File: config.mk
export PLATFORM = ihp-sg13g2
export DESIGN_NAME = hazard_stall_ctrl
export DESIGN_NICKNAME = d
export VERILOG_FILES = /design/src/rtl/stall_ctrl_pkg.sv /design/src/rtl/mdu_busy_timer.sv /design/src/rtl/hazard_stall_ctrl.sv
export SDC_FILE = /design/constraint.sdc
export NUM_CORES = 1
export LEC_CHECK = 0
export ABC_AREA = 1
export BUFFER_PORTS_ARGS = -buffer_cell sg13g2_buf_2
export CAP_MARGIN = 10
export CORE_AREA = 24 24 87 90
export DETAILED_ROUTE_END_ITERATION = 8
export DIE_AREA = 0 0 111 114
export PLACE_DENSITY = 0.69
export SETUP_SLACK_MARGIN = 0.3
export SLEW_MARGIN = 5
export SYNTH_ARGS = -nofsm -noshare
export SYNTH_HDL_FRONTEND = slang
export SYNTH_SLANG_ARGS = --single-unit
File: constraint.sdc
create_clock -name clk -period 2.2 [get_ports clk]
set_input_delay 0.11 -clock clk [delete_from_list [all_inputs] [get_ports clk]]
set_output_delay 0.11 -clock clk [all_outputs]
set_load 0.005 [all_outputs]
File: src/rtl/stall_ctrl_pkg.sv
// Shared constants for the pipeline stall sequencer: MDU latencies, countdown width, $0 index.
package stall_ctrl_pkg;

  localparam int unsigned MULT_CYCLES_DEF = 5;
  localparam int unsigned DIV_CYCLES_DEF  = 10;
  localparam int unsigned CNT_W_DEF       = 4;
  localparam int unsigned REG_W           = 5;

  localparam logic [REG_W-1:0] REG_ZERO = 5'd0;

  // Register match that never fires on $0, which is hardwired and never a real dependency.
  function automatic logic reg_match(input logic [REG_W-1:0] a, input logic [REG_W-1:0] b);
    return (a == b) && (a != REG_ZERO);
  endfunction

endpackage

File: src/rtl/mdu_busy_timer.sv
// MDU occupancy countdown: loads on a start pulse when idle, decrements to zero,
// flags a sticky overlap error when a start arrives while still busy.
module mdu_busy_timer
  import stall_ctrl_pkg::*;
#(
  parameter int unsigned MULT_CYCLES = MULT_CYCLES_DEF,
  parameter int unsigned DIV_CYCLES  = DIV_CYCLES_DEF,
  parameter int unsigned CNT_W       = CNT_W_DEF
) (
  input  logic clk,
  input  logic reset,
  input  logic mdu_start,
  input  logic mdu_is_div,
  output logic mdu_busy,
  output logic err_overlap
);

  localparam logic [0:0] ST_IDLE = 1'b0;
  localparam logic [0:0] ST_BUSY = 1'b1;

  logic [0:0]       r_state;
  logic [0:0]       w_state_nxt;
  logic [CNT_W-1:0] r_cnt;
  logic [CNT_W-1:0] w_cnt_nxt;
  logic [CNT_W-1:0] w_load_val;
  logic             r_err;
  logic             w_err_nxt;

  assign w_load_val = mdu_is_div ? CNT_W'(DIV_CYCLES) : CNT_W'(MULT_CYCLES);

  always_ff @(posedge clk) begin
    if (!reset) begin
      r_state <= ST_IDLE;
      r_cnt   <= '0;
      r_err   <= 1'b0;
    end else begin
      r_state <= w_state_nxt;
      r_cnt   <= w_cnt_nxt;
      r_err   <= w_err_nxt;
    end
  end

  // A start while busy is dropped; the running countdown is left untouched.
  always_comb begin
    w_state_nxt = r_state;
    w_cnt_nxt   = r_cnt;
    w_err_nxt   = r_err;
    case (r_state)
      ST_IDLE: begin
        if (mdu_start) begin
          w_cnt_nxt   = w_load_val;
          w_state_nxt = (w_load_val != '0) ? ST_BUSY : ST_IDLE;
        end
      end
      ST_BUSY: begin
        if (mdu_start) begin
          w_err_nxt = 1'b1;
        end
        if (r_cnt <= CNT_W'(1)) begin
          w_cnt_nxt   = '0;
          w_state_nxt = ST_IDLE;
        end else begin
          w_cnt_nxt = r_cnt - CNT_W'(1);
        end
      end
      default: begin
        w_state_nxt = ST_IDLE;
        w_cnt_nxt   = '0;
      end
    endcase
  end

  assign mdu_busy    = (r_cnt != '0);
  assign err_overlap = r_err;

endmodule

File: src/rtl/hazard_stall_ctrl.sv
// Front-end stall/bubble sequencer: load-use and MDU-occupancy hazards drive PC/IFID
// enables and the ID/EX bubble. HAZARD_STALL_PERF_EN adds saturating stall counters.
module hazard_stall_ctrl
  import stall_ctrl_pkg::*;
#(
  parameter int unsigned MULT_CYCLES = MULT_CYCLES_DEF,
  parameter int unsigned DIV_CYCLES  = DIV_CYCLES_DEF,
  parameter int unsigned CNT_W       = CNT_W_DEF
) (
  input  logic       clk,
  input  logic       reset,
  input  logic [4:0] id_rs,
  input  logic [4:0] id_rt,
  input  logic       id_rs_tuse0,
  input  logic       id_rt_tuse0,
  input  logic       id_rs_tuse1,
  input  logic       id_rt_tuse1,
  input  logic       id_is_md,
  input  logic       ex_is_load,
  input  logic [4:0] ex_rd,
  input  logic       mem_is_load,
  input  logic [4:0] mem_rd,
  input  logic       mdu_start,
  input  logic       mdu_is_div,
  output logic       pc_en,
  output logic       if_id_en,
  output logic       id_ex_bubble,
  output logic       mdu_busy,
  output logic       stall,
  output logic       err_overlap
`ifdef HAZARD_STALL_PERF_EN
  ,
  output logic [31:0] stall_cycles,
  output logic [31:0] mdu_stall_cycles
`endif
);

  logic w_ex_hz;
  logic w_mem_hz;
  logic w_mdu_hz;
  logic w_mdu_busy;
  logic w_stall;

  mdu_busy_timer #(
    .MULT_CYCLES (MULT_CYCLES),
    .DIV_CYCLES  (DIV_CYCLES),
    .CNT_W       (CNT_W)
  ) u_mdu_busy_timer (
    .clk         (clk),
    .reset       (reset),
    .mdu_start   (mdu_start),
    .mdu_is_div  (mdu_is_div),
    .mdu_busy    (w_mdu_busy),
    .err_overlap (err_overlap)
  );

  // EX load result is late for any consumer; MEM load result is late only for ID-stage consumers.
  assign w_ex_hz  = ex_is_load &
                    (((id_rs_tuse0 | id_rs_tuse1) & reg_match(id_rs, ex_rd)) |
                     ((id_rt_tuse0 | id_rt_tuse1) & reg_match(id_rt, ex_rd)));
  assign w_mem_hz = mem_is_load &
                    ((id_rs_tuse0 & reg_match(id_rs, mem_rd)) |
                     (id_rt_tuse0 & reg_match(id_rt, mem_rd)));
  assign w_mdu_hz = id_is_md & (w_mdu_busy | mdu_start);
  assign w_stall  = w_ex_hz | w_mem_hz | w_mdu_hz;

  assign stall        = w_stall;
  assign pc_en        = ~w_stall;
  assign if_id_en     = ~w_stall;
  assign id_ex_bubble = w_stall;
  assign mdu_busy     = w_mdu_busy;

`ifdef HAZARD_STALL_PERF_EN
  logic [31:0] r_stall_cycles;
  logic [31:0] r_mdu_stall_cycles;

  always_ff @(posedge clk) begin
    if (!reset) begin
      r_stall_cycles     <= '0;
      r_mdu_stall_cycles <= '0;
    end else begin
      if (w_stall && (r_stall_cycles != '1)) begin
        r_stall_cycles <= r_stall_cycles + 32'd1;
      end
      if (w_mdu_hz && (r_mdu_stall_cycles != '1)) begin
        r_mdu_stall_cycles <= r_mdu_stall_cycles + 32'd1;
      end
    end
  end

  assign stall_cycles     = r_stall_cycles;
  assign mdu_stall_cycles = r_mdu_stall_cycles;
`endif

endmodule

Word-level counts from Yosys, hierarchy flattened
Cells that the tools add are included.
- $lt $le $gt $ge: 1
- bitwise logic cells: 16
- reduce and logical (&&, ||, !) cells: 9
- mux-type cells: 8
- add/sub/neg operators: 1
- eq/ne operators: 5
- operators by type and width (cell ; number):
    $eq 5x5->1 ; 4
    $mux 4 ; 3
    $reduce_bool 5->1 ; 2
    $pmux 4 s2 ; 1
    $reduce_bool 4->1 ; 2
    $and 1x1->1 ; 7
    $or 1x1->1 ; 7
    $le 4x1->1 const B ; 1
    $logic_and 1x1->1 ; 4
    $sub 4x1->4 const B ; 1
    $mux 1 ; 3
    $ne 2x2->1 const B ; 1
    $not 1->1 ; 2
    $pmux 1 s2 ; 1
    $reduce_and 2->1 ; 1
- output and inout port bits: 6
- bits in registers: 6
- logic and storage cells: 43

Logic depth before layout (Yosys ltp)
- depth in word-level cells: 8
- depth in mapped cells: 11

Modules after synthesis
From an unflattened synthesis, not the netlist that was laid out.
- cell total of the unflattened synthesis: 138
- area, all modules: 1469.7 sq um
- by module, submodules not included (module ; area an instance (sq um) ; cells each ; times used):
    hazard_stall_ctrl ; 854.6 ; 96 ; 1
    mdu_busy_timer ; 615.1 ; 42 ; 1

Worst setup path after synthesis
No wires, ideal clock.
- path kind: reg-to-output
- start: register u_mdu_busy_timer.r_cnt[1]
- end: output port pc_en
- arrival time: 0.716 ns
- stages on the path, launching flop included: 7
- data required time: 2.090 ns
- path slack: 1.374 ns
- cells stage by stage: dfrbpq_1 -> nor3_2 -> nand2_2 -> o21ai_1 -> nand2_1 -> nor2b_2 -> buf_1
- longest elaborated chain between the ends: 5
- ends and longest elaborated chain (what ; line ; source):
    start: declaration ; mdu_busy_timer.sv:23 ; logic [CNT_W-1:0] r_cnt;
    start signal: assignment ; mdu_busy_timer.sv:38 ; r_cnt <= w_cnt_nxt;
    $reduce_bool 4->1 ; mdu_busy_timer.sv:73 ; assign mdu_busy = (r_cnt != '0);
    named net mdu_busy ; hazard_stall_ctrl.sv:28 ; output logic mdu_busy,
    $or 1x1->1 ; hazard_stall_ctrl.sv:64 ; assign w_mdu_hz = id_is_md & (w_mdu_busy | mdu_start);
    $and 1x1->1 ; hazard_stall_ctrl.sv:64 ;
    $or 1x1->1 ; hazard_stall_ctrl.sv:65 ; assign w_stall = w_ex_hz | w_mem_hz | w_mdu_hz;
    $not 1->1 ; -- ;
    end: declaration ; hazard_stall_ctrl.sv:25 ; output logic pc_en,
The timed path passes the listed nets, and every way through them passes these cells.

Worst setup path after layout
- start: register u_mdu_busy_timer.r_cnt[1]
- end: output port pc_en
- longest elaborated chain between the ends: 5
- ends and longest elaborated chain (what ; line ; source):
    $reduce_bool 4->1 ; mdu_busy_timer.sv:73 ;
    $or 1x1->1 ; hazard_stall_ctrl.sv:64 ;
    $and 1x1->1 ; hazard_stall_ctrl.sv:64 ;
    $or 1x1->1 ; hazard_stall_ctrl.sv:65 ;
    $not 1->1 ; hazard_stall_ctrl.sv:68 ; assign pc_en = ~w_stall;
Every way passes these cells.

==> summary.md <==
| Metric | Value |
|---|---|
| Die height | 114 µm |
| I/O pin count | 37 |
| Worst-path cell chain | nor3_2 -> nand2_2 -> o21ai_1 -> nand2_1 -> nor2b_2 -> buf_2 |
| Detailed Route Iter0 Violations | 62 |
| Register bit count reported by yosys | 6 |
| WL/cell | 20.5 µm |
| CTS Buf Count | 3 |
| Core region area | 3800 µm² |
| RSZ-0062 raised after global routing | no |
| Antenna violations before repair | 0 |
| Util after Layout | between 40% and 50% |
| Synth top area share | a little under a quarter |
| Final Skew | approximately 0.00047 ns |
| Row Count | 16 |
| Top delay family on crit path | simple AND/OR/NAND/NOR gates |
| Routed WL | 3250 µm |
| Post-CTS setup buffers | 0 |
| Most frequent cells in the layout | buf_2, nand2_1, nor2_1 |
| H-tree depth | 1 |
| Most common cell after layout, fill and taps aside | buf_2 |
| Final hold violation count | 0 |
| GRT overflow | 0 |
| Later-pin clock latency in the skew report | approximately 0.14 ns |
| Post-Synthesis Cells | roughly 120 |
| Pwr dens | between 150 and 200 nW/µm² |
| Max VDD drop | 1.62 mV |
| Fin area | about 1600 µm² |
| FILL cells | roughly 270 |
| Kind of critical path | reg -> out |
| Minimum clock period | 1.09 ns |
| Hold Path Depth | 3 |
| Pins over their fanout limit | 0 |
| Die area | 12,700 µm² |
| Stages on worst setup path | 6 |
| Synth warn | 1 |
| DP HPWL | between 2000 and 3000 µm |
| Outcome | finished clean |
| Endpoint class of the critical path | primary output |
| GP Congestion | 0.529 |
| Max cap viols | 0 |
| F_max | 920 MHz |
| Combinational share of power | 31.3% |
| # DRC | 0 |
| Overall Global Routing Usage | ~3.8% |
| Antenna Cells | 0 |
| Port bufs | 36 |
| Antenna-violating nets left | 0 |
| Clock buffer depth | 2 |
| Vias/cell | 4.91 |
| Clk slew on worst S/H paths | 0.04 ns |
| Final period util | 49.4% |
| Hold WC Path Type | in -> reg |
| Largest net degree at the start of global routing | 6 |
| P_int | 0.000234 W |
| Vias in the first global route | 841 |
| LEAKAGE | between 100 and 150 nW |
| CP Max Fanout | 5 |
| Synth cell types | 18 |
| Pre-Repair DR Iteration Count | 4 |
| Clk pwr share | 16.4% |
| Slowest-stage cell, CP | dfrbpq_1 |
| Setup violations, final | 0 |
| Largest cells by area after synthesis | dfrbpq_1, xnor2_1, nand2_1, nor2_1, inv_1 |
| Switching Share | approximately a quarter |
| Initial Util | 33.4% |
| Die Wd | between 100 and 150 µm |
| Dpl cell area | 1620 µm² |
| Area delta synth->final | 29.6% |
| Global-route wire length before repair | 5150 µm |
| Delay of the slowest cell on the worst path | around 0.22 ns |
| Bufs and invs on worst path | 1 |
| Slew headroom | between 90% and 100% |
| Final Max Tran Viols | 0 |
| Required @ worst endpoint | roughly 2.1 ns |
| Reg power frac | roughly 52% |
| Worst-margin pin slew | 0.179 ns |
| Setup total negative slack | 0 ns |
| Tapcell count | 0 |
| Total clock sinks | 6 |
| Via count | 775 |
| Number of buffers inserted by hold repair at cts | 0 |
| Share of layout cells above drive strength 1 | 29.1% |
| Post-CTS resize count | 0 |
| CTS tree | built |
| Psw | 0.0000803 W |
| Sequential area share after synthesis | 23.1% |
| Final net count | about 190 |
| CTS Root Cell | buf_2 |
| FF-to-FF path depth | 4 |
| Avg Inst Size Synth | roughly 11 µm² |
| Worst path arrival time | 0.98 ns |
| Post-synthesis cell area | 1270 µm² |
| Synth area leader | dfrbpq_1 |
| Startpoint Class | register |
==> registers in the layout, indices dropped and copies added (netlist names) <==
register and flops:
u_mdu_busy_timer.r_cnt 4, u_mdu_busy_timer.err_overlap 1, u_mdu_busy_timer.r_state 1
==> cells by family (layout without fill, tap and decap cells) <==
| family | count (synthesis) | after routing | synth area share [%] |
|---|---|---|---|
| AOI/OAI and AO/OA | 15 | 15 | 11.9 |
| xor gates and xnor gates | 15 | 15 | 17.1 |
| buffers and inverters | 16 | 53 | 7.14 |
| DFF | 6 | 6 | 23.1 |
| other | 1 | 6 | 0.571 |
| and+or+nand+nor | 63 | 63 | 40.1 |
==> path summary, 6_finish.rpt <==
path | from | end | slack (ns)
worst max register to register | u_mdu_busy_timer.r_state | u_mdu_busy_timer.r_cnt[2] | 1.40
worst min-delay path | reset | u_mdu_busy_timer.r_state | 0.13
worst max-delay path | u_mdu_busy_timer.r_cnt[1] | pc_en | 1.11
worst min register to register | u_mdu_busy_timer.err_overlap | u_mdu_busy_timer.err_overlap | 0.29
==> worst min-delay path: stages <==
cell and delay, ns:
buf_2 0.07, nand2_1 0.04, a21oi_1 0.03
==> final cells by class <==
class,instances,area (µm²),area share (%)
clock buffer,3,27.2,1.65
tie,6,43.5,2.65
multi-input combinational,93,878,53.4
sequential,6,294,17.9
timing repair buffer,36,327,19.8
inverter,14,76.2,4.63
==> Yosys cell counts <==
master    count
a21oi_1       7
nor3_2        1
a221oi_1      2
a21o_1        1
nor3_1        1
nand2b_1      4
tiehi         1
nor2b_2       3
o21ai_1       5
nor2_2        2
nand2_2       1
xnor2_1      15
dfrbpq_1      6
nand3_1       4
buf_1         2
inv_1        14
nor2_1       18
nand2_1      29
==> metal layers <==
layer,global-route usage [%],wire length [µm],up-vias
Metal1,-,-,443
Metal5,0,0,-
Metal2,10.8,1960,320
Metal3,5.09,1240,12
Metal4,0,48,0
==> stage by stage <==
stage,setup WS (ns),hold slack [ns],instances,total power [W]
finish,1.11,0.134,158,0.000314
CTS,1.10,0.127,158,0.000317
detailed placement,1.27,0.280,155,0.000264
global placement,1.29,0.279,155,0.000262
global route,1.01,0.132,158,0.000338
floorplan,1.37,0.196,121,0.000219
==> power by group through the flow <==
stage	Sequential, W	Combinational, W	Clock (W)
after floorplan	0.000164	0.0000547	0
after CTS	0.000164	0.0000988	0.0000543
after detailed placement	0.000166	0.0000984	0
after global placement	0.000166	0.0000965	0
final	0.000164	0.0000982	0.0000517
after global routing	0.000165	0.000112	0.0000603
Note: power is estimated with default switching activity, not from simulation.
